## src/rtl/genius_pkg.sv

```systemverilog
// Shared definitions for the Genius memory-game datapath.
// Holds the sub-FSM state encodings, the symbol width, the LFSR taps and
// two small helpers: one-hot symbol decode and a single LFSR step.
package genius_pkg;

  localparam int          SYM_W     = 2;
  localparam logic [15:0] LFSR_TAPS = 16'hB400;

  typedef enum logic [1:0] {
    P_IDLE,
    P_ON,
    P_OFF,
    P_DONE
  } play_state_e;

  typedef enum logic [1:0] {
    U_IDLE,
    U_WAIT,
    U_DONE
  } user_state_e;

  function automatic logic [3:0] onehot4(input logic [SYM_W-1:0] sym);
    onehot4 = 4'b0001 << sym;
  endfunction

  // Galois form: shift right, fold the taps in when the bit shifted out is 1.
  function automatic logic [15:0] lfsr_next(input logic [15:0] cur);
    lfsr_next = {1'b0, cur[15:1]} ^ (cur[0] ? LFSR_TAPS : 16'h0000);
  endfunction

endpackage

```

## src/rtl/genius_lfsr16.sv

```systemverilog
// 16-bit Galois LFSR with synchronous load and step enable.
// Ports:
//   clk, rst_n     clock and asynchronous active-low reset
//   load, load_val load takes priority over step
//   step           advance one position
//   q              low OUT_W bits of the register (symbol users need only 2)
module lfsr16
  import genius_pkg::*;
#(
  parameter logic [15:0] RESET_VAL = 16'h0000,
  parameter int          OUT_W     = 16
) (
  input  logic             clk,
  input  logic             rst_n,
  input  logic             load,
  input  logic [15:0]      load_val,
  input  logic             step,
  output logic [OUT_W-1:0] q
);

  logic [15:0] state_q, state_d;

  always_comb begin
    state_d = state_q;
    if (load) begin
      state_d = load_val;
    end else if (step) begin
      state_d = lfsr_next(state_q);
    end
  end

  always_ff @(posedge clk or negedge rst_n) begin
    if (!rst_n) begin
      state_q <= RESET_VAL;
    end else begin
      state_q <= state_d;
    end
  end

  assign q = state_q[OUT_W-1:0];

endmodule

```

## src/rtl/genius_datapath.sv

```systemverilog
// Genius memory-game datapath: answers the game controller's strobes,
// plays back the symbol sequence, checks the player's presses and reports
// status flags.
// Build option: FIXED_SEED_EN - when defined, E1 loads the constant SEED
// and no free-running LFSR is built; otherwise the seed is sampled from a
// free-running LFSR (reset value 16'h0001).
// Ports:
//   CLOCK, reset         clock, asynchronous active-low reset
//   R1                   new game (level, clears rounds/win/seed/FSMs)
//   R2                   next round (rising edge)
//   E1                   seed latch (rising edge)
//   E2, E3, E4           user-play, FPGA-play, check enables (level)
//   SEL                  LED source: 0 playback, 1 synchronized keys
//   key[3:0]             raw asynchronous push-buttons
//   end_FPGA, end_User,  status flags back to the controller
//   end_time, win, match
//   leds[3:0]            registered one-hot display
//   rnd                  current round, 1-based
//
// Playback FSM
//   state  | meaning
//   P_IDLE | waiting for E3 rising
//   P_ON   | symbol idx lit for SHOW_CYC cycles
//   P_OFF  | dark gap for GAP_CYC cycles, then next symbol or done
//   P_DONE | rnd symbols shown, end_FPGA held until E3 falls
//
// User FSM
//   state  | meaning
//   U_IDLE | waiting for E2 rising
//   U_WAIT | taking presses, reply timer running
//   U_DONE | all presses taken, wrong press, or timeout
module genius_datapath
  import genius_pkg::*;
#(
  parameter int          N_ROUNDS    = 16,
  parameter int          SHOW_CYC    = 25_000_000,
  parameter int          GAP_CYC     = 12_500_000,
  parameter int          TIMEOUT_CYC = 250_000_000,
  parameter logic [15:0] SEED        = 16'hACE1
) (
  input  logic                             CLOCK,
  input  logic                             reset,
  input  logic                             R1,
  input  logic                             R2,
  input  logic                             E1,
  input  logic                             E2,
  input  logic                             E3,
  input  logic                             E4,
  input  logic                             SEL,
  input  logic [3:0]                       key,
  output logic                             end_FPGA,
  output logic                             end_User,
  output logic                             end_time,
  output logic                             win,
  output logic                             match,
  output logic [3:0]                       leds,
  output logic [$clog2(N_ROUNDS+1)-1:0]    rnd
);

  localparam int RND_W = $clog2(N_ROUNDS + 1);
  localparam int PC_W  = $clog2(SHOW_CYC + GAP_CYC + 1);
  localparam int TO_W  = $clog2(TIMEOUT_CYC + 1);

  localparam logic [PC_W-1:0]  SHOW_LD = PC_W'(SHOW_CYC - 1);
  localparam logic [PC_W-1:0]  GAP_LD  = PC_W'(GAP_CYC - 1);
  localparam logic [TO_W-1:0]  TO_LD   = TO_W'(TIMEOUT_CYC - 1);
  localparam logic [RND_W-1:0] RND_ONE = RND_W'(1);
  localparam logic [RND_W-1:0] RND_MAX = RND_W'(N_ROUNDS);

  // ---------------------------------------------------------------
  // Input conditioning: strobe edge history and key synchronizer
  // ---------------------------------------------------------------
  logic       r2_q, e1_q, e2_q, e3_q;
  logic [3:0] key_s1_q, key_s2_q, key_prev_q;
  logic [3:0] press_vec;
  logic       press;

  always_ff @(posedge CLOCK or negedge reset) begin
    if (!reset) begin
      r2_q       <= 1'b0;
      e1_q       <= 1'b0;
      e2_q       <= 1'b0;
      e3_q       <= 1'b0;
      key_s1_q   <= 4'b0000;
      key_s2_q   <= 4'b0000;
      key_prev_q <= 4'b0000;
    end else begin
      r2_q       <= R2;
      e1_q       <= E1;
      e2_q       <= E2;
      e3_q       <= E3;
      key_s1_q   <= key;
      key_s2_q   <= key_s1_q;
      key_prev_q <= key_s2_q;
    end
  end

  assign press_vec = key_s2_q & ~key_prev_q;
  assign press     = |press_vec;

  // ---------------------------------------------------------------
  // Seed source, round counter, win flag
  // ---------------------------------------------------------------
  logic [15:0]      seed_src;
  logic [15:0]      seed_q;
  logic [RND_W-1:0] rnd_q;
  logic             win_q;

`ifdef FIXED_SEED_EN
  assign seed_src = SEED;
`else
  lfsr16 #(
    .RESET_VAL (16'h0001),
    .OUT_W     (16)
  ) u_free_lfsr (
    .clk      (CLOCK),
    .rst_n    (reset),
    .load     (1'b0),
    .load_val (16'h0000),
    .step     (1'b1),
    .q        (seed_src)
  );
`endif

  always_ff @(posedge CLOCK or negedge reset) begin
    if (!reset) begin
      rnd_q  <= RND_ONE;
      win_q  <= 1'b0;
      seed_q <= 16'h0000;
    end else if (R1) begin
      rnd_q  <= RND_ONE;
      win_q  <= 1'b0;
      seed_q <= 16'h0000;
    end else begin
      if (R2 && !r2_q) begin
        if (rnd_q < RND_MAX) begin
          rnd_q <= rnd_q + RND_ONE;
        end else begin
          win_q <= 1'b1;
        end
      end
      if (E1 && !e1_q) begin
        seed_q <= seed_src;
      end
    end
  end

  // ---------------------------------------------------------------
  // Playback FSM
  // ---------------------------------------------------------------
  play_state_e      p_q, p_d;
  logic [PC_W-1:0]  p_cnt_q, p_cnt_d;
  logic [RND_W-1:0] idx_q, idx_d;
  logic             play_load, play_step;
  logic [SYM_W-1:0] play_sym;
  logic [3:0]       leds_play;

  lfsr16 #(
    .RESET_VAL (16'h0000),
    .OUT_W     (SYM_W)
  ) u_play_lfsr (
    .clk      (CLOCK),
    .rst_n    (reset),
    .load     (play_load),
    .load_val (seed_q),
    .step     (play_step),
    .q        (play_sym)
  );

  always_comb begin
    p_d       = p_q;
    p_cnt_d   = p_cnt_q;
    idx_d     = idx_q;
    play_load = 1'b0;
    play_step = 1'b0;
    if (R1 || !E3) begin
      p_d = P_IDLE;
    end else begin
      case (p_q)
        P_IDLE: begin
          if (!e3_q) begin
            play_load = 1'b1;
            idx_d     = '0;
            p_cnt_d   = SHOW_LD;
            p_d       = P_ON;
          end
        end
        P_ON: begin
          if (p_cnt_q == '0) begin
            p_cnt_d = GAP_LD;
            p_d     = P_OFF;
          end else begin
            p_cnt_d = p_cnt_q - 1'b1;
          end
        end
        P_OFF: begin
          if (p_cnt_q == '0) begin
            idx_d     = idx_q + RND_ONE;
            play_step = 1'b1;
            if (idx_d == rnd_q) begin
              p_d = P_DONE;
            end else begin
              p_cnt_d = SHOW_LD;
              p_d     = P_ON;
            end
          end else begin
            p_cnt_d = p_cnt_q - 1'b1;
          end
        end
        P_DONE:  p_d = P_DONE;
        default: p_d = P_IDLE;
      endcase
    end
  end

  always_ff @(posedge CLOCK or negedge reset) begin
    if (!reset) begin
      p_q     <= P_IDLE;
      p_cnt_q <= '0;
      idx_q   <= '0;
    end else begin
      p_q     <= p_d;
      p_cnt_q <= p_cnt_d;
      idx_q   <= idx_d;
    end
  end

  // Gated by E3 so the display goes dark in the same cycle E3 drops.
  assign leds_play = (p_q == P_ON && E3) ? onehot4(play_sym) : 4'b0000;

  // ---------------------------------------------------------------
  // User FSM
  // ---------------------------------------------------------------
  user_state_e      u_q, u_d;
  logic [TO_W-1:0]  u_cnt_q, u_cnt_d;
  logic [RND_W-1:0] uidx_q, uidx_d;
  logic             err_q, err_d;
  logic             to_q, to_d;
  logic             chk_load, chk_step;
  logic [SYM_W-1:0] chk_sym;

  lfsr16 #(
    .RESET_VAL (16'h0000),
    .OUT_W     (SYM_W)
  ) u_chk_lfsr (
    .clk      (CLOCK),
    .rst_n    (reset),
    .load     (chk_load),
    .load_val (seed_q),
    .step     (chk_step),
    .q        (chk_sym)
  );

  always_comb begin
    u_d      = u_q;
    u_cnt_d  = u_cnt_q;
    uidx_d   = uidx_q;
    err_d    = err_q;
    to_d     = to_q;
    chk_load = 1'b0;
    chk_step = 1'b0;
    if (R1) begin
      u_d    = U_IDLE;
      uidx_d = '0;
      err_d  = 1'b0;
      to_d   = 1'b0;
    end else if (!E2) begin
      // uidx and err stay put so E4 can still evaluate match.
      u_d = U_IDLE;
    end else begin
      case (u_q)
        U_IDLE: begin
          if (!e2_q) begin
            chk_load = 1'b1;
            uidx_d   = '0;
            err_d    = 1'b0;
            to_d     = 1'b0;
            u_cnt_d  = TO_LD;
            u_d      = U_WAIT;
          end
        end
        U_WAIT: begin
          // A press is checked before the terminal count, so a press on
          // the last allowed cycle is accepted rather than timing out.
          if (press) begin
            chk_step = 1'b1;
            uidx_d   = uidx_q + RND_ONE;
            u_cnt_d  = TO_LD;
            if (press_vec != onehot4(chk_sym)) begin
              err_d = 1'b1;
            end
            if (err_d || uidx_d == rnd_q) begin
              u_d = U_DONE;
            end
          end else if (u_cnt_q == '0) begin
            to_d = 1'b1;
            u_d  = U_DONE;
          end else begin
            u_cnt_d = u_cnt_q - 1'b1;
          end
        end
        U_DONE:  u_d = U_DONE;
        default: u_d = U_IDLE;
      endcase
    end
  end

  always_ff @(posedge CLOCK or negedge reset) begin
    if (!reset) begin
      u_q     <= U_IDLE;
      u_cnt_q <= '0;
      uidx_q  <= '0;
      err_q   <= 1'b0;
      to_q    <= 1'b0;
    end else begin
      u_q     <= u_d;
      u_cnt_q <= u_cnt_d;
      uidx_q  <= uidx_d;
      err_q   <= err_d;
      to_q    <= to_d;
    end
  end

  // ---------------------------------------------------------------
  // LED output register and flag decode
  // ---------------------------------------------------------------
  logic [3:0] leds_q;

  always_ff @(posedge CLOCK or negedge reset) begin
    if (!reset) begin
      leds_q <= 4'b0000;
    end else if (R1) begin
      leds_q <= 4'b0000;
    end else begin
      leds_q <= SEL ? key_s2_q : leds_play;
    end
  end

  assign leds     = leds_q;
  assign rnd      = rnd_q;
  assign win      = win_q;
  assign end_FPGA = (p_q == P_DONE) & E3;
  assign end_User = (u_q == U_DONE) & ~to_q & E2;
  assign end_time = (u_q == U_DONE) &  to_q & E2;
  assign match    = E4 & ~err_q & (uidx_q == rnd_q);

endmodule

```

## config.mk

```make
export PLATFORM = ihp-sg13g2
export DESIGN_NAME = genius_datapath
export DESIGN_NICKNAME = d
export VERILOG_FILES = /design/src/rtl/genius_pkg.sv /design/src/rtl/genius_lfsr16.sv /design/src/rtl/genius_datapath.sv
export SDC_FILE = /design/constraint.sdc
export NUM_CORES = 1
export LEC_CHECK = 0
export BUFFER_PORTS_ARGS = -buffer_cell sg13g2_buf_2
export CORE_ASPECT_RATIO = 1.4
export CORE_MARGIN = 30
export CORE_UTILIZATION = 60
export DETAILED_ROUTE_END_ITERATION = 12
export PLACE_DENSITY = 0.8
export SETUP_SLACK_MARGIN = 0.05
export SLEW_MARGIN = 20
export SYNTH_ARGS = -nofsm -noshare
export SYNTH_HDL_FRONTEND = slang
export SYNTH_HIERARCHICAL = 1
export SYNTH_SLANG_ARGS = --single-unit
```

## constraint.sdc

```tcl
create_clock -name CLOCK -period 1.7 [get_ports CLOCK]
set_input_delay 0 -clock CLOCK [delete_from_list [all_inputs] [get_ports CLOCK]]
set_output_delay 0 -clock CLOCK [all_outputs]
set_load 0.01 [all_outputs]
```

## ihp-sg13g2_excerpts/config.mk

```make
# Some lines of ihp-sg13g2/config.mk
# The design's config.mk overrides what is set with ?=.
export DONT_USE_CELLS += \
sg13g2_lgcp_1 \
sg13g2_sighold \
sg13g2_slgcp_1 \
sg13g2_dfrbp_2
export MIN_ROUTING_LAYER    ?= Metal2
export MAX_ROUTING_LAYER    ?= Metal5
```

## ihp-sg13g2_excerpts/tech.lef

```lef
# Some lines of ihp-sg13g2/lef/sg13g2_tech.lef
LAYER Metal1
  TYPE ROUTING ;
  DIRECTION HORIZONTAL ;
  PITCH 0.42 ;
  WIDTH 0.16 ;
END Metal1
LAYER Metal2
  TYPE ROUTING ;
  DIRECTION VERTICAL ;
  PITCH 0.48 ;
  WIDTH 0.20 ;
END Metal2
LAYER Metal3
  TYPE ROUTING ;
  DIRECTION HORIZONTAL ;
  PITCH 0.42 ;
  WIDTH 0.20 ;
END Metal3
LAYER Metal4
  TYPE ROUTING ;
  DIRECTION VERTICAL ;
  PITCH 0.48 ;
  WIDTH 0.20 ;
END Metal4
LAYER Metal5
  TYPE ROUTING ;
  DIRECTION HORIZONTAL ;
  PITCH 0.42 ;
  WIDTH 0.20 ;
END Metal5
# Some lines of ihp-sg13g2/lef/sg13g2_stdcell.lef
SITE CoreSite
  CLASS CORE ;
  SIZE 0.48 BY 3.78 ;
END CoreSite
```

## ihp-sg13g2_excerpts/setRC.tcl

```tcl
# Some lines of ihp-sg13g2/setRC.tcl
# kohm/um and pF/um, for estimates until the routed wires are extracted.
set_layer_rc -layer Metal2 -resistance 2.53519E-03 -capacitance 1.69121E-04
set_layer_rc -layer Metal3 -resistance 1.54329E-03 -capacitance 1.82832E-04
set_layer_rc -layer Metal4 -resistance 6.31424E-04 -capacitance 1.66454E-04
set_layer_rc -layer Metal5 -resistance 6.84051E-04 -capacitance 8.57431E-05
set_wire_rc -signal -resistance 2.07259E-03 -capacitance 1.73072E-04
set_wire_rc -clock -resistance 2.48603E-03 -capacitance 1.44812E-04
```

## ihp-sg13g2_excerpts/cells.lib

```liberty
/* An excerpt, not the whole library; the values are those that the flow read. It holds, for a
   selection of cell families, the type with the most total area after synthesis (run 1). It also
   covers part of the worst setup path after layout (run 1). Delay tables are given for some arcs of
   that path, cut to the rows and columns near its slews and loads. Of an arc's conditions, only
   those that set its delay on the path are kept. Other cells, attributes and tables are omitted. */
/* ihp-sg13g2/lib/sg13g2_stdcell_typ_1p20V_25C.lib */
library (sg13g2_stdcell_typ_1p20V_25C) {
  delay_model : table_lookup;
  capacitive_load_unit (1,pf);
  leakage_power_unit : "1pW";
  time_unit : "1ns";
  voltage_unit : "1V";
  nom_temperature : 25;
  nom_voltage : 1.2;
  operating_conditions (sg13g2_stdcell_typ_1p20V_25C) {
    process : 1;
    temperature : 25;
    voltage : 1.2;
  }
  lu_table_template (TIMING_DELAY_7x7ds1) {
    variable_1 : input_net_transition;
    variable_2 : total_output_net_capacitance;
  }
  cell (sg13g2_a21o_2) {
    area : 14.5152;
    pin (X) {
      direction : "output";
      function : "((A1*A2)+B1)";
      timing () {
        related_pin : "A1";
        timing_sense : positive_unate;
        timing_type : combinational;
        when : "!B1";
        cell_rise (TIMING_DELAY_7x7ds1) {
          index_1 ("0.0186, 0.0966, 0.174");
          index_2 ("0.001, 0.0468");
          values ( \
            "0.086373, 0.163742", \
            "0.124011, 0.201969", \
            "0.15128, 0.230672" \
          );
        }
      }
    }
    pin (A1) {
      direction : "input";
      capacitance : 0.00289873;
    }
    pin (A2) {
      direction : "input";
      capacitance : 0.00289238;
    }
    pin (B1) {
      direction : "input";
      capacitance : 0.00274853;
    }
  }
  cell (sg13g2_a21oi_1) {
    area : 9.072;
    cell_leakage_power : 114.477;
    pin (Y) {
      direction : "output";
      function : "!((A1*A2)+B1)";
    }
    pin (A1) {
      direction : "input";
      capacitance : 0.00301392;
    }
    pin (A2) {
      direction : "input";
      capacitance : 0.00304949;
    }
    pin (B1) {
      direction : "input";
      capacitance : 0.00287829;
    }
  }
  cell (sg13g2_and3_2) {
    area : 12.7008;
    pin (X) {
      direction : "output";
      function : "(A*B*C)";
      timing () {
        related_pin : "C";
        timing_sense : positive_unate;
        timing_type : combinational;
        cell_rise (TIMING_DELAY_7x7ds1) {
          index_1 ("0.0966, 0.174");
          index_2 ("0.001, 0.0468");
          values ( \
            "0.155033, 0.24422", \
            "0.177916, 0.268346" \
          );
        }
      }
    }
    pin (A) {
      direction : "input";
      capacitance : 0.00255446;
    }
    pin (B) {
      direction : "input";
      capacitance : 0.00252396;
    }
    pin (C) {
      direction : "input";
      capacitance : 0.00252784;
    }
  }
  cell (sg13g2_buf_2) {
    area : 9.072;
    pin (X) {
      direction : "output";
      function : "A";
      timing () {
        related_pin : "A";
        timing_sense : positive_unate;
        timing_type : combinational;
        cell_rise (TIMING_DELAY_7x7ds1) {
          index_1 ("0.0186, 0.0966");
          index_2 ("0.001, 0.0468, 0.078");
          values ( \
            "0.0560683, 0.126202, 0.169967", \
            "0.0935084, 0.164723, 0.20844" \
          );
        }
      }
    }
    pin (A) {
      direction : "input";
      capacitance : 0.00261926;
    }
  }
  cell (sg13g2_dfrbpq_1) {
    area : 48.9888;
    cell_leakage_power : 510.516;
    pin (Q) {
      direction : "output";
      function : "IQ";
      timing () {
        related_pin : "CLK";
        timing_sense : non_unate;
        timing_type : rising_edge;
        cell_rise (TIMING_DELAY_7x7ds1) {
          index_1 ("0.0186, 0.0966, 0.174");
          index_2 ("0.001, 0.0234");
          values ( \
            "0.156312, 0.221556", \
            "0.193883, 0.259702", \
            "0.219552, 0.28525" \
          );
        }
      }
    }
    pin (CLK) {
      direction : "input";
      capacitance : 0.00276968;
    }
    pin (D) {
      direction : "input";
      capacitance : 0.00141962;
    }
    pin (RESET_B) {
      direction : "input";
      capacitance : 0.00508666;
    }
    ff (IQ,IQN) {
      clear : "RESET_B'";
      clocked_on : "CLK";
      next_state : "D";
    }
  }
  cell (sg13g2_nand2_1) {
    area : 7.2576;
    cell_leakage_power : 81.2456;
    pin (Y) {
      direction : "output";
      function : "!(A*B)";
      timing () {
        related_pin : "A";
        timing_sense : negative_unate;
        timing_type : combinational;
        cell_fall (TIMING_DELAY_7x7ds1) {
          index_1 ("0.0186, 0.0966, 0.174");
          index_2 ("0.001, 0.0234");
          values ( \
            "0.0301493, 0.124142", \
            "0.0529312, 0.165599", \
            "0.0657727, 0.201198" \
          );
        }
      }
    }
    pin (A) {
      direction : "input";
      capacitance : 0.00288593;
    }
    pin (B) {
      direction : "input";
      capacitance : 0.00297812;
    }
  }
  cell (sg13g2_o21ai_1) {
    area : 9.072;
    cell_leakage_power : 126.64;
    pin (Y) {
      direction : "output";
      function : "!((A1+A2)*B1)";
    }
    pin (A1) {
      direction : "input";
      capacitance : 0.00337155;
    }
    pin (A2) {
      direction : "input";
      capacitance : 0.0033406;
    }
    pin (B1) {
      direction : "input";
      capacitance : 0.00320963;
    }
  }
  cell (sg13g2_or3_2) {
    area : 14.5152;
    pin (X) {
      direction : "output";
      function : "(A+B+C)";
      timing () {
        related_pin : "B";
        timing_sense : positive_unate;
        timing_type : combinational;
        cell_rise (TIMING_DELAY_7x7ds1) {
          index_1 ("0.174, 0.3294, 0.6408");
          index_2 ("0.001, 0.0468");
          values ( \
            "0.143737, 0.219537", \
            "0.187132, 0.267618", \
            "0.249438, 0.33874" \
          );
        }
      }
    }
    pin (A) {
      direction : "input";
      capacitance : 0.00258569;
    }
    pin (B) {
      direction : "input";
      capacitance : 0.00252154;
    }
    pin (C) {
      direction : "input";
      capacitance : 0.00239671;
    }
  }
  cell (sg13g2_xnor2_1) {
    area : 14.5152;
    pin (Y) {
      direction : "output";
      function : "!(A^B)";
      timing () {
        related_pin : "B";
        timing_sense : non_unate;
        timing_type : combinational;
        cell_fall (TIMING_DELAY_7x7ds1) {
          index_1 ("0.0186, 0.0966, 0.174");
          index_2 ("0.001, 0.0234");
          values ( \
            "0.0417193, 0.137047", \
            "0.0675306, 0.173567", \
            "0.0833229, 0.204682" \
          );
        }
      }
    }
    pin (A) {
      direction : "input";
      capacitance : 0.00562179;
    }
    pin (B) {
      direction : "input";
      capacitance : 0.00508831;
    }
  }
}
```

# Word level (Yosys, flattened, before mapping)
# Index checks and enable logic that the tools add are counted.
# W data, S select, Z words.
# classes
addsub	5
n_lt_le_gt_ge	1
n_eq_ne	25
shift	2
mux	77
bitwise	16
reduce_logical	32
# op_table
operator	count
$mux W16	9
$mux W26	4
$mux W28	3
$pmux W26 S3	1
$pmux W28 S2	1
$xor A15 B16 Y16	3
$mux W5	9
$mux W1	30
$logic_not A28 Y1	1
$sub A28 B1 Y28 const B	1
$ne A3 B3 Y1 const B	9
$logic_not A26 Y1	1
$sub A26 B1 Y26 const B	1
$mux W2	11
$pmux W5 S2	2
$reduce_bool A2 Y1	8
$add A5 B1 Y5 const B	3
$eq A5 B5 Y1	3
$mux W4	3
$reduce_and A4 Y1	3
$ne A5 B5 Y1 const B	2
$reduce_and A5 Y1	2
$ne A2 B2 Y1 const B	4
$pmux W2 S4	1
other kinds (20)	43
# word_totals
regBits	160
elab_cells	180

# Depth between registers and ports, before layout
# Gate-level depths: netlist (run 1).
# logic_depth
depth_word	14
mapped_depth	11
ltp_nobuf	7

# Modules after synthesis
# The synthesis (run 1) kept the hierarchy.
# by_module_without_submodules
module	n_inst	cells_per_inst	area_per_inst_um2	seq_area_each_um2
genius_datapath	1	687	10824.1	5486.7
lfsr16 (u_chk_lfsr ...)	2	89	1527.7	783.8
lfsr16 (u_free_lfsr)	1	82	1574.9	783.8

# Worst setup path after synthesis (run 1)
# OpenSTA, ideal clock, no wires.
# synth_path
path_type	flip-flop to flip-flop
from	register p_cnt_q[6]
to	register u_play_lfsr.state_q[13]
setup_ns	0.118
arrival_ns	1.349
slack_ns	0.233
stages_incl_launch_ff	11
path_buffers	3
synth_period_minus_slack_ns	1.467
cell_sequence	dfrbpq_1 -> or4_1 -> nor4_2 -> nand3_1 -> buf_4 -> nor3_2 -> buf_8 -> buf_8 -> nor2_2 -> a21oi_1 -> mux2_1
# synth_between
elab_chain_cells	5
# synth_rtl
item	line	text
from (decl)	genius_datapath.sv:152	logic [PC_W-1:0] p_cnt_q, p_cnt_d;
from (signal assigned)	genius_datapath.sv:223	p_cnt_q <= p_cnt_d;
$logic_not A26 Y1	genius_datapath.sv:197	if (p_cnt_q == '0) begin
$mux W1	genius_datapath.sv:197	
$mux W1	genius_datapath.sv:179	case (p_q)
$mux W1	genius_datapath.sv:176	if (R1 || !E3) begin
net play_step	genius_datapath.sv:154	logic play_load, play_step;
$reduce_bool A2 Y1 (no line)	-	
to (signal assigned)	genius_lfsr16.sv:36	state_q <= state_d;
to (decl)	genius_lfsr16.sv:21	logic [15:0] state_q, state_d;
# The timed path passes the listed nets, and every way through them passes these cells.
# A chain may end at the register's enable or synchronous reset.

# Worst setup path in the final report (run 1)
# layout_path
from	register idx_q[2]
to	register p_cnt_q[24]
# layout_between
elab_chain_cells	4
# layout_rtl
item	line	text
from (decl)	genius_datapath.sv:153	logic [RND_W-1:0] idx_q, idx_d;
from (signal assigned)	genius_datapath.sv:224	idx_q <= idx_d;
$add A5 B1 Y5	genius_datapath.sv:198	idx_d = idx_q + RND_ONE;
$eq A5 B5 Y1	genius_datapath.sv:200	if (idx_d == rnd_q) begin
$ne A3 B3 Y1 (no line)	-	
$reduce_and A4 Y1 (no line)	-	
# Every way passes these cells.

# The excerpt's cells in the synthesized netlist (run 1)
# synth_cells_by_type
cell	count	total_area_um2
dfrbpq_1	160	7838.2
o21ai_1	127	1152.1
a21oi_1	94	852.8
nand2_1	104	754.8
xnor2_1	14	203.2
buf_2	12	108.9
a21o_2	1	14.5
or3_2	1	14.5
other types (33)	434	4515.4
all cells	947	15454.4

# Cell delays on the worst setup path of the routed design (run 1)
# With extracted wires. A load is pins plus wire; the timer also models wire resistance, so a delay can differ from the table's value at that load.
# layout_launch
path_type	flip-flop to flip-flop
launch_clk_at_ns	0.3683
# layout_arcs
cell	arc	edges	wire_delay_in_ns	in_slew_ns	fanout	load_cap_pF	cell_delay_ns
dfrbpq_1	CLK to Q	rise to rise	0.0000	0.0252	4	0.0232	0.2240
and3_2	C to X	rise to rise	0.0003	0.1004	7	0.0319	0.2160
xnor2_1	B to Y	rise to fall	0.0006	0.0893	1	0.0054	0.0859
a221oi_1	A2 to Y	fall to rise	0.0000	0.0575	3	0.0181	0.2862
or3_2	B to X	rise to rise	0.0004	0.2816	3	0.0154	0.1986
a21o_2	A1 to X	rise to rise	0.0001	0.0539	5	0.0256	0.1449
buf_2	A to X	rise to rise	0.0003	0.0680	8	0.0431	0.1445
nand2_1	A to Y	rise to fall	0.0009	0.0969	1	0.0035	0.0654
a21o_1	A2 to X	fall to fall	0.0000	0.0457	1	0.0032	0.1178
# layout_capture
arrival_ns	1.8542
t_required_ns	1.9556
slack_ns	0.1013

==> results of run 1 <==
==> final cells by class <==
| cell class | count | area, um^2 |
|---|---|---|
| sequential | 160 | 7840 |
| multi-input combinational | 673 | 6520 |
| tie | 18 | 131 |
| clock buffer | 49 | 1500 |
| timing repair buffer | 160 | 1390 |
| inverter | 33 | 180 |
| fill | 1135 | 8020 |
==> timing repair <==
action,CTS,global route
endpoints found under the hold margin,28,0
setup buffers,0,9
resized for setup,1,14
hold buffers,11,0
pin swaps,0,9
setup endpoints to repair,1,53
==> metrics by stage <==
step	setup WS [ns]	instance area, um^2	instances	utilization, %	total power [uW]
4_1_cts	0.0596	17400	1084	68.1	9950
2_1_floorplan	0.233	15600	963	-	5750
3_3_place_gp	0.122	15700	1024	61.5	5880
6_report	0.101	17600	1093	68.7	9930
5_1_grt	0.0226	17600	1093	68.7	10200
3_5_place_dp	0.0659	15700	1024	61.5	5900
==> cell usage in the layout, fill, tap and decap left out, types with 17 or more instances in the layout <==
cell | synthesis | final
buf_2 | 12 | 39
a21oi_1 | 94 | 94
nor3_1 | 38 | 35
nor2_1 | 57 | 56
nand2b_1 | 28 | 28
nor2b_1 | 45 | 45
tielo | 1 | 17
inv_1 | 33 | 33
o21ai_1 | 127 | 127
buf_8 | 12 | 35
dfrbpq_1 | 160 | 160
nand2_1 | 104 | 104
mux2_1 | 17 | 17
nand3_1 | 21 | 21
buf_1 | 42 | 105
a22oi_1 | 17 | 17
==> cell families (layout without fill, tap and decap cells) <==
family / Yosys count / count (layout) / share of synthesized area [%]
other: 2 / 18 / 0.0939
xor gates and xnor gates: 22 / 22 / 2.07
buffers and inverters: 112 / 242 / 7.29
DFF: 160 / 160 / 50.7
muxes: 17 / 17 / 2.00
and+or+nand+nor: 373 / 373 / 21.7
AOI/OAI and AO/OA: 261 / 261 / 16.1
==> power groups by stage <==
stage	registers [uW]	logic [uW]	clock network [uW]
6_report	5380	532	4020
5_1_grt	5400	596	4220
4_1_cts	5380	521	4050
3_5_place_dp	5410	491	0
3_3_place_gp	5410	477	0
2_1_floorplan	5370	372	0
==> critical path: stages (launching register included) <==
cell and delay [ns]:
dfrbpq_1 0.22, and3_2 0.22, xnor2_1 0.09, a221oi_1 0.29, or3_2 0.20, a21o_2 0.14
buf_2 0.14, nand2_1 0.07, a21o_1 0.12
==> Yosys cell counts, types with 8 or more instances <==
| cell type | instances |
|---|---|
| a21oi_1 | 94 |
| a21o_1 | 16 |
| nand2b_1 | 28 |
| buf_4 | 11 |
| mux2_1 | 17 |
| nor4_1 | 8 |
| a22oi_1 | 17 |
| xor2_1 | 8 |
| nor2b_2 | 8 |
| dfrbpq_1 | 160 |
| nor2_1 | 57 |
| nor3_1 | 38 |
| and3_1 | 10 |
| nor2b_1 | 45 |
| o21ai_1 | 127 |
| buf_2 | 12 |
| buf_8 | 12 |
| buf_1 | 42 |
| xnor2_1 | 14 |
| nand2_1 | 104 |
| inv_1 | 33 |
| nand3_1 | 21 |
==> final timing paths <==
| path | to | start | slack, ns |
|---|---|---|---|
| worst max-delay path | p_cnt_q[24] | idx_q[2] | 0.10 |
| worst min-delay path | key_s1_q[1] | key[1] | 0.09 |
| worst max register to register | p_cnt_q[24] | idx_q[2] | 0.10 |
| worst min register to register | key_s2_q[3] | key_s1_q[3] | 0.19 |
| max in group asynchronous | seed_q[3] | reset | 0.88 |
| min in group asynchronous | key_prev_q[0] | reset | 0.24 |
==> layer usage <==
layer	GRT usage [%]	part of all wire (%)
Metal4	0.164	4.8
Metal2	21.3	59
Metal5	0	0.11
Metal3	9.35	36
==> sequential cells by signal (all words and copies together) (netlist names) <==
signal,count
u_cnt_q,28
p_cnt_q,26
seed_q,16
u_chk_lfsr/state_q,16
u_free_lfsr/q,16
u_play_lfsr/state_q,16
idx_q,5
rnd,5
uidx_q,5
key_prev_q,4
key_s1_q,4
key_s2_q,4
leds,4
p_q,2
u_q,2
e1_q,1
e2_q,1
e3_q,1
err_q,1
r2_q,1
to_q,1
win,1
==> results.md, run 1 <==
Floorplan:
- The chip height is 250 um.
- The initialized floorplan defines 50 standard-cell rows.
- The boundary pin count is 27.
- The floorplan die width is 196 um.
- The die covers 48900 um^2.
- The total area inside the core boundary comes to 25600 um^2.
- The starting density of the core is 60.4%.
- The flow inserted 0 tap cells.

Clocking:
- The source-to-sink clock delay at the later pin of the worst-skew pair is 0.37 ns.
- The deepest clock path buffer count is 3.
- The clock sink total is 160.
- The level count of the clock H-tree is 5.
- In this run, CTS created clock tree buffers numbering 49.
- The register clock-pin slew on the reported worst setup and hold paths is 0.03 ns.
- CTS placed an instance of buf_8 at the clock tree root.
- TritonCTS built the clock tree.

Run:
- Max-cap violations in this run came to 0.

Critical path:
- STA classifies the critical path startpoint as a register.
- The number of cells on the worst reg-to-reg path is 8.
- STA classifies the critical path endpoint as a register.
- The classification of the worst setup path is register to register.
- In this run the worst path has a maximum fanout of 8.
- At the worst endpoint, the required time is 1.96 ns.
- At the worst endpoint, the arrival time is 1.85 ns.

Finish:
- The number of antenna cells inserted is 0.
- The area growth from synthesis to final layout is 13.6%.
- The share of cells above drive strength 1 is 11.3%.
- At the end of the flow, the number of nets in the layout was 1108.

Drt:
- The count of antenna-violating nets left after detailed routing is 0.
- Summed over all nets, wire length on Metal3 after detailed routing comes to 9640 um.
- The routed design uses 1290 um of Metal4 wire.
- The routed layout has 7095 vias.
- Dividing the detail-routed wire length by the instance count gives 24.5 um.
- The iteration-0 DRC count of the detailed router is 504.
- After detailed routing, the wire length on Metal2 is 15800 um.
- In the routed design, unresolved DRC markers number 0.
- The iteration count of the initial detailed-routing pass is 5.
- The total wirelength of the detailed-routed design is 26800 um.
- Dividing the detail-routed via count by the number of cells gives 6.49.

Timing:
- The max-fanout violation count is 1.
- The number of pins exceeding their max-slew limit in the final report came to 0.
- The post-route fraction of the period consumed by the critical path is 94.0%.
- Setup repair after global routing could not meet its margin everywhere.
- For the pin with the worst max-slew slack, the measured transition is 0.352 ns.
- The hold violation total from the final report came to 0.
- Hold is met by 0.0937 ns.
- The final-layout setup total negative slack is 0 ns.
- Derived from the worst setup path, the maximum achievable clock frequency is 0.626 GHz.
- The headroom to the max-slew limit is 86.0%.
- Counting I/O delays and the setup requirement, the final critical path takes 1.60 ns.
- For the final database, setup skew stands at 0.0126 ns.
- The final count of negative-setup-slack endpoints is 0.

Power:
- Summed over all nets, the switching power comes to 1650 uW.
- The total leakage power is 0.629 uW.
- In this run switching power makes up 16.6% of total power.
- The internal power of the cells totals 8280 uW.
- The worst-case IR drop observed on VDD is 8.51 mV.
- Dividing total power by cell area gives a power density of 566 nW/um^2.
- Combinational logic is responsible for 5.4% of the overall power.
- The sequential fraction of design power is 54.2%.
- The share of total power dissipated in the clock network is 40.5%.

Synthesis:
- The Yosys step of the flow raised 6 warnings.
- The synthesized netlist occupies a cell area of 15500 um^2.
- Summed over all instances, the cell type with the most area after synthesis is dfrbpq_1.
- By area the synthesized netlist is led by dfrbpq_1 (51%), o21ai_1 (7.5%), a21oi_1 (5.5%), nand2_1 (4.9%), nor2_1 (2.7%).
- The synthesized instance count is 947.
- The prevailing post-synth register cell is dfrbpq_1.
- Summing the sequential cell areas from Yosys gives 50.7% of the chip area.
- The area fraction of the dominant cell type after synthesis is 50.7%.
- After synthesis the netlist holds a flip-flop and latch count of 160.
- The number of different library cells used by synthesis comes to 41.
- The per-instance average area after synthesis is 16.3 um^2.

Min path:
- The cell depth of the worst hold path is 2.
- The classification of the worst-slack hold path is input port to register.

Outcome:
- The final reports fail on fanout limit.
- The flow ran to the end, but the final reports show violations.

Global route:
- Entering global routing, the biggest net connects 29 pins.
- Global routing consumed, over all layers together, 7.33% of the routing resources.
- The number of global-route vias before repair is 6915.
- The initial antenna violation count is 0.
- The first global-routing pass estimated 43100 um of wire.
- Global routing finished with a remaining overflow of 0.

Placement:
- The wire-length estimate of the detail-placed layout is 18400 um.
- The congestion estimate from routability-driven global placement came to 0.488.
- The number of input and output port buffers inserted is 26.
Power figures use the tool's default switching activity.
==> inputs of run 2 (changes only) <==
CORE_UTILIZATION = 30   (was 60)
PLACE_DENSITY = unset   (was 0.8)
==> run 2 against run 1 <==
The run still ends with fanout limit unresolved. Final area grew 0.33%. Combinational power decreased by 3%. Worst hold slack lost 0.0091 ns. First-iteration DRC count decreased by 33%. Register-to-register slack gained 0.02 ns. Clock skew increased by 0.0074 ns.
==> results.md, run 2 (synthesis results as in run 1) <==
Drt:
- The first TritonRoute pass finished after 4 iterations.
- The routed wire length per instance is 23.8 um.
- The post-detailed-route via-to-cell ratio is 6.36.
- After the first detailed-routing iteration, the DRC count stood at 338.
- The via total after detailed routing is 6975.
- In the routed design, unresolved DRC markers number 0.
- The detail route stage leaves a number of antenna-violating nets equal to 0.
- The final layout contains routed wiring with a total length of 26100 um.

Placement:
- After legalization and detailed placement, the total HPWL measured 19300 um.
- Port buffering added 26 buffers.
- The placed standard-cell area is 15800 um^2.
- The placer congestion estimate is 0.488.
- The number of placed instances with taps included is 1024.

Timing:
- The final count of negative-setup-slack endpoints is 0.
- Static timing analysis puts the maximum clock frequency at 0.634 GHz.
- Summed over all failing endpoints, the final setup total negative slack is 0 ns.
- The hold violation total from the final report is 0.
- The worst path uses 92.7% of the clock period.
- The number of pins exceeding their max-slew limit in the final report is 0.
- The transition time of the tightest slew-check pin is 0.330 ns.
- The worst pin sits at a relative slew slack of 86.8%.
- The final critical delay including setup and external delays is 1.58 ns.
- The max-fanout violation count is 1.
- Setup repair after global routing left no endpoint under its margin.
- For the final database, setup skew stands at 0.0200 ns.

Run:
- Max-cap violations in this run came to 0.

Clocking:
- The register clock-pin slew on the reported worst setup and hold paths is 0.03 ns.
- The deepest clock path buffer count is 3.
- CTS placed an instance of buf_8 at the clock tree root.
- TritonCTS built the clock tree.
- The TritonCTS buffer count is 49.
- In this run the number of H-tree levels came out at 5.
- The clock sink total is 160.
- The source-to-sink clock delay at the later pin of the worst-skew pair is 0.38 ns.

Global route:
- Entering global routing, the biggest net connects 29 pins.
- The initial antenna violation count is 0.
- The number of global-route vias before repair is 6797.
- Global routing finished with a remaining overflow of 0.
- The first global-routing pass estimated 42100 um of wire.
- Global routing used 4.20% of the available tracks.

Finish:
- The most common cell after layout, fill and taps aside is dfrbpq_1.
- More flip-flops sit in one register than any other, and that register is u_cnt_q.
- The register with the most flip-flops in the layout has 28 of them.
- Cells with a size suffix above 1 make up 11.9% of the layout.
- The number of antenna cells inserted is 0.
- The number of nets in the layout is 1112.
- In the final layout, the registers with the most flip-flops are u_cnt_q (28), p_cnt_q (26).
- Relative to the synthesized area, the layout overhead comes to 14.0%.
- The share of the core filled with cells in the final layout is 34.8%.
- The final instance area is 17600 um^2.
- The top cell types in the final layout, fill and taps aside, are dfrbpq_1 (159), o21ai_1 (127), nand2_1 (104).
- The finished layout holds 1097 standard cells, fillers aside.

Critical path:
- The classification of the worst setup path is register to register.
- The worst path arrival time is 1.84 ns.
- At the worst endpoint, the required time is 1.96 ns.
- Along the worst path, the maximum fanout reaches 7.
- The worst setup path is launched from a register.
- The number of cells on the worst reg-to-reg path is 9.
- The capturing element type of the critical path is a register.

Floorplan:
- The floorplan die width is 252 um.
- The floorplan step set the die height to 329 um.
- The site row count is 70.
- During tapcell insertion the tool placed 0 well taps.
- The initial utilization of the core area, before any placement, comes to 30.5%.
- The total area inside the core boundary comes to 50700 um^2.
- Pin placement for this block handled 27 I/O pins.
- The die covers 82700 um^2.

Outcome:
- The final reports fail on fanout limit.
- The run finished, with violations left.

Power:
- Summing internal, switching and leakage power gives 9900 uW.
- The power per standard cell area is 562 nW/um^2.
- For this design the static power due to leakage is 2.17 uW.
- The maximum VDD drop is 7.59 mV.

Min path:
- The classification of the worst-slack hold path is input port to register.
- The worst hold path passes through 2 cells.
[run 2: cell types whose count changed in the layout (fill, tap and decap cells not counted), moves of 3 or more]
cell    previous run  this run
buf_2             39        46
buf_1            105       100
nor3_1            35        38
nor3_2             4         1
[run 2: area by class of cell]
| class | count | area (um^2) |
|---|---|---|
| fillers | 3236 | 33100 |
| inverters | 33 | 180 |
| tie cells | 18 | 131 |
| multi-input cells | 673 | 6510 |
| flip-flops and latches | 160 | 7840 |
| clock buffers | 49 | 1500 |
| repair buffers | 164 | 1460 |
[run 2: per-layer routing]
layer   track usage [%]  vias to the layer above  routed length (um)
Metal3             5.78                      185                9910
Metal2             11.5                     3134               15100
Metal4           0.0887                        0                1060
Metal1                -                     3656                   -
Metal5                0                        -                   0
[run 2: final timing paths]
| check | endpoint | slack [ns] | startpoint |
|---|---|---|---|
| worst max-delay path | p_cnt_q[24] | 0.12 | idx_q[2] |
| worst min-delay path | key_s1_q[2] | 0.08 | key[2] |
| worst max register to register | p_cnt_q[24] | 0.12 | idx_q[2] |
| worst min register to register | key_s2_q[3] | 0.19 | key_s1_q[3] |
| max in group asynchronous | seed_q[8] | 0.81 | reset |
| min in group asynchronous | u_q[1] | 0.26 | reset |
[run 2: report_power, final]
part | internal (uW) | switching, uW | total (uW)
clock | 2790 | 1210 | 4000
sequential | 5260 | 121 | 5380
combinational | 237 | 279 | 516
total | 8280 | 1610 | 9900
[run 2: timing repair]
action,in CTS,in global routing
setup buffers,1,12
gates resized for setup,2,16
endpoints found under the setup margin,14,52
hold buffers,11,0
endpoints found under the hold margin,27,0
pin swaps,1,7
[run 2: stage by stage]
step | hold slack [ns] | worst slack (ns)
6_report | 0.0846 | 0.124
3_3_place_gp | 0.0928 | 0.0754
3_5_place_dp | 0.0937 | 0.0346
2_1_floorplan | 0.0322 | 0.233
4_1_cts | 0.0641 | 0.0514
5_1_grt | 0.0375 | 0.0399
[run 2: critical path, cell delays in order, from the launching register on]
cell,delay (ns)
dfrbpq_1,0.22
and3_2,0.22
xnor2_1,0.11
a221oi_1,0.09
buf_2,0.11
or3_2,0.20
a21oi_2,0.17
buf_2,0.16
a221oi_1,0.05
a21o_1,0.13
==> inputs of run 3 (changes only) <==
CORE_UTILIZATION = 40   (was 30)
==> run 3 against run 2 <==
The run still ends with fanout limit unresolved. Clock skew shrank 0.012 ns. First-iteration DRC count is 2.4% lower. Final area down 0.53%. Global-route usage rose by 1.0 points. Flip-flop and latch count unchanged. Sequential share of layout area grew 0.24 points. Cell count shrank 0.64%. Maximum frequency up 0.60%. Non-clock buffer count shrank 7. Total power hardly changed. Clock power hardly changed. Register-to-register slack is essentially flat. Critical path type unchanged.
==> results.md, run 3 (synthesis results as in run 1) <==
Outcome:
- The flow ran to the end, but the final reports show violations.
- The checks that failed: fanout limit.

Floorplan:
- The floorplan step defined a core boundary enclosing 38200 um^2.
- Row generation in the floorplan step produced 61 rows.
- The boundary pin count is 27.
- The chip height is 293 um.
- The die covers 66200 um^2.
- During tapcell insertion the tool placed 0 well taps.
- In this run the horizontal extent of the chip is 226 um.
- The starting density of the core is 40.5%.

Timing:
- Timing would allow up to 0.638 GHz.
- The final count of negative-setup-slack endpoints is 0.
- The worst pin sits at a relative slew slack of 86.4%.
- Setup total negative slack on the finished layout was measured at 0 ns.
- Setup repair after global routing could not meet its margin everywhere.
- The post-route fraction of the period consumed by the critical path is 92.2%.
- The post-layout worst setup margin is 0.133 ns.
- The post-route clock skew is 0.00839 ns.
- The number of pins exceeding their max-slew limit in the final report is 0.
- The final critical delay including setup and external delays is 1.57 ns.
- At the pin with the least slew margin, the transition time is 0.342 ns.
- The hold violation total from the final report came to 0.
- The max-fanout violation count is 1.

Placement:
- The post-place setup slack is 0.138 ns.
- In this run the tool buffered the top-level ports with 26 buffer cells.
- Routability-driven placement finished with a final weighted congestion of 0.488.
- The number of placed instances with taps included is 1025.
- Detailed placement ended at an HPWL of 18900 um.

Clocking:
- The register clock-pin slew on the reported worst setup and hold paths is 0.03 ns.
- The deepest clock path buffer count is 3.
- The level count of the clock H-tree is 5.
- The clock reaches the later pin of the worst-skew pair after 0.37 ns.
- The clock sink total is 160.
- The cell sitting at the root of the clock tree is a buf_8.
- The TritonCTS buffer count is 49.
- The clock tree from TritonCTS is built.

Power:
- The total power of the final layout is 9900 uW.
- The total leakage power is 1.39 uW.
- The power per standard cell area is 565 nW/um^2.
- The worst-case IR drop observed on VDD is 10.5 mV.

Finish:
- The number of nets in the layout is 1105.
- u_cnt_q holds more flip-flops than any other register.
- The number of flip-flops in the largest register is 28.
- The largest registers in the layout are u_cnt_q (28), p_cnt_q (26).
- In the layout the commonest cells are dfrbpq_1 (159), o21ai_1 (127), buf_1 (105).
- The area growth from synthesis to layout is 13.4%.
- 0 antenna diodes ended up in the layout.
- The non-filler instance count after layout is 1090.
- The most common cell after layout, fill and taps aside is dfrbpq_1.
- The share of cells above drive strength 1 is 10.7%.

Critical path:
- By startpoint and endpoint, the worst setup path is classified as register to register.
- The critical path required time is 1.94 ns.
- STA puts the critical path data arrival time at 1.80 ns.
- The largest driver fanout on the critical path is 6.
- The kind of start point of the critical path is a register.
- The capturing element type of the critical path is a register.

Global route:
- The overall fraction of global-route tracks in use is 5.23%.
- In the global route stage, Metal4 resource usage came out at 0.0929%.
- The number of global-route vias before repair is 6831.
- The Metal3 track demand over resource in global routing is 7.42%.
- The Metal2 layer usage reported by global route is 14.2%.
- The layer flagged by global routing as most heavily used is Metal2.
- For this run the aggregate overflow at the end of global routing stands at 0.
- The maximum number of pins on one net before global-route repair is 29.
- The initial antenna violation count is 0.
- The wire length of the first global-routing pass is 42000 um.

Run:
- The max-capacitance violation count is 0.

Drt:
- The iteration-0 DRC count of the detailed router is 330.
- The total wirelength of the detailed-routed design is 25800 um.
- The count of nets left with antenna violations once routing finished came out at 0.
- The via total after detailed routing is 6950.
- After detailed routing, the number of vias per cell comes to 6.38.
- The number of design rule violations left after detail routing is 0.
- After detailed routing, the average wire length per cell comes to 23.6 um.
- The iteration count of the initial detailed-routing pass is 4.

Min path:
- The classification of the worst-slack hold path is input port to async pin.
-- run 3: cell types whose count changed in the layout (fill, tap and decap cells not counted), sizes merged --
| cell | delta |
|---|---|
| buf | -7 |
-- run 3: routing by layer --
layer | vias to the layer above | routed length [um]
Metal5 | - | 45
Metal4 | 5 | 845
Metal3 | 151 | 10200
Metal2 | 3142 | 14700
Metal1 | 3652 | -
-- run 3: layout make-up --
class | count | area [um^2]
clock buffer | 49 | 1500
fill | 2240 | 20700
inverter | 33 | 180
multi-input combinational | 673 | 6500
sequential | 160 | 7840
tie | 18 | 131
timing repair buffer | 157 | 1370
-- run 3: per-stage QoR --
stage	cell area [um^2]	utilization (%)	hold WS, ns
after floorplan	15600	-	0.0322
after global placement	15800	41.3	0.0924
after detailed placement	15800	41.3	0.0919
after CTS	17400	45.7	0.0271
after global routing	17500	45.9	0.0477
final	17500	45.9	0.0223
-- run 3: path summary, 6_finish.rpt --
check / startpoint / to / slack, ns / depth (start not counted)
min in group CLOCK: key[2] / key_s1_q[2] / 0.10 / 2
max in group asynchronous: reset / p_cnt_q[3] / 1.25 / 3
max reg2reg: p_cnt_q[7] / p_cnt_q[20] / 0.13 / 8
max: p_cnt_q[7] / p_cnt_q[20] / 0.13 / 8
min: reset / seed_q[13] / 0.02 / 2
min reg2reg: key_s1_q[2] / key_s2_q[2] / 0.19 / 0
-- run 3: critical path: stages (launching register included) --
cell and delay [ns]:
dfrbpq_2 0.20, or4_1 0.24, nor4_2 0.17, nand3_1 0.14, or3_2 0.22, a21oi_2 0.15
buf_4 0.16, nor2_2 0.07, a22oi_1 0.10
-- run 3: repair_timing --
action,4_1_cts,5_1_grt
hold buffers,11,0
setup buffers,0,5
endpoints found under the hold margin,23,0
resized for setup,0,12
endpoints found under the setup margin,0,35
-- run 3: power breakdown --
group / switching [uW] / total (uW) / internal [uW]
logic: 282 / 517 / 235
clock network: 1220 / 4010 / 2790
registers: 117 / 5380 / 5260
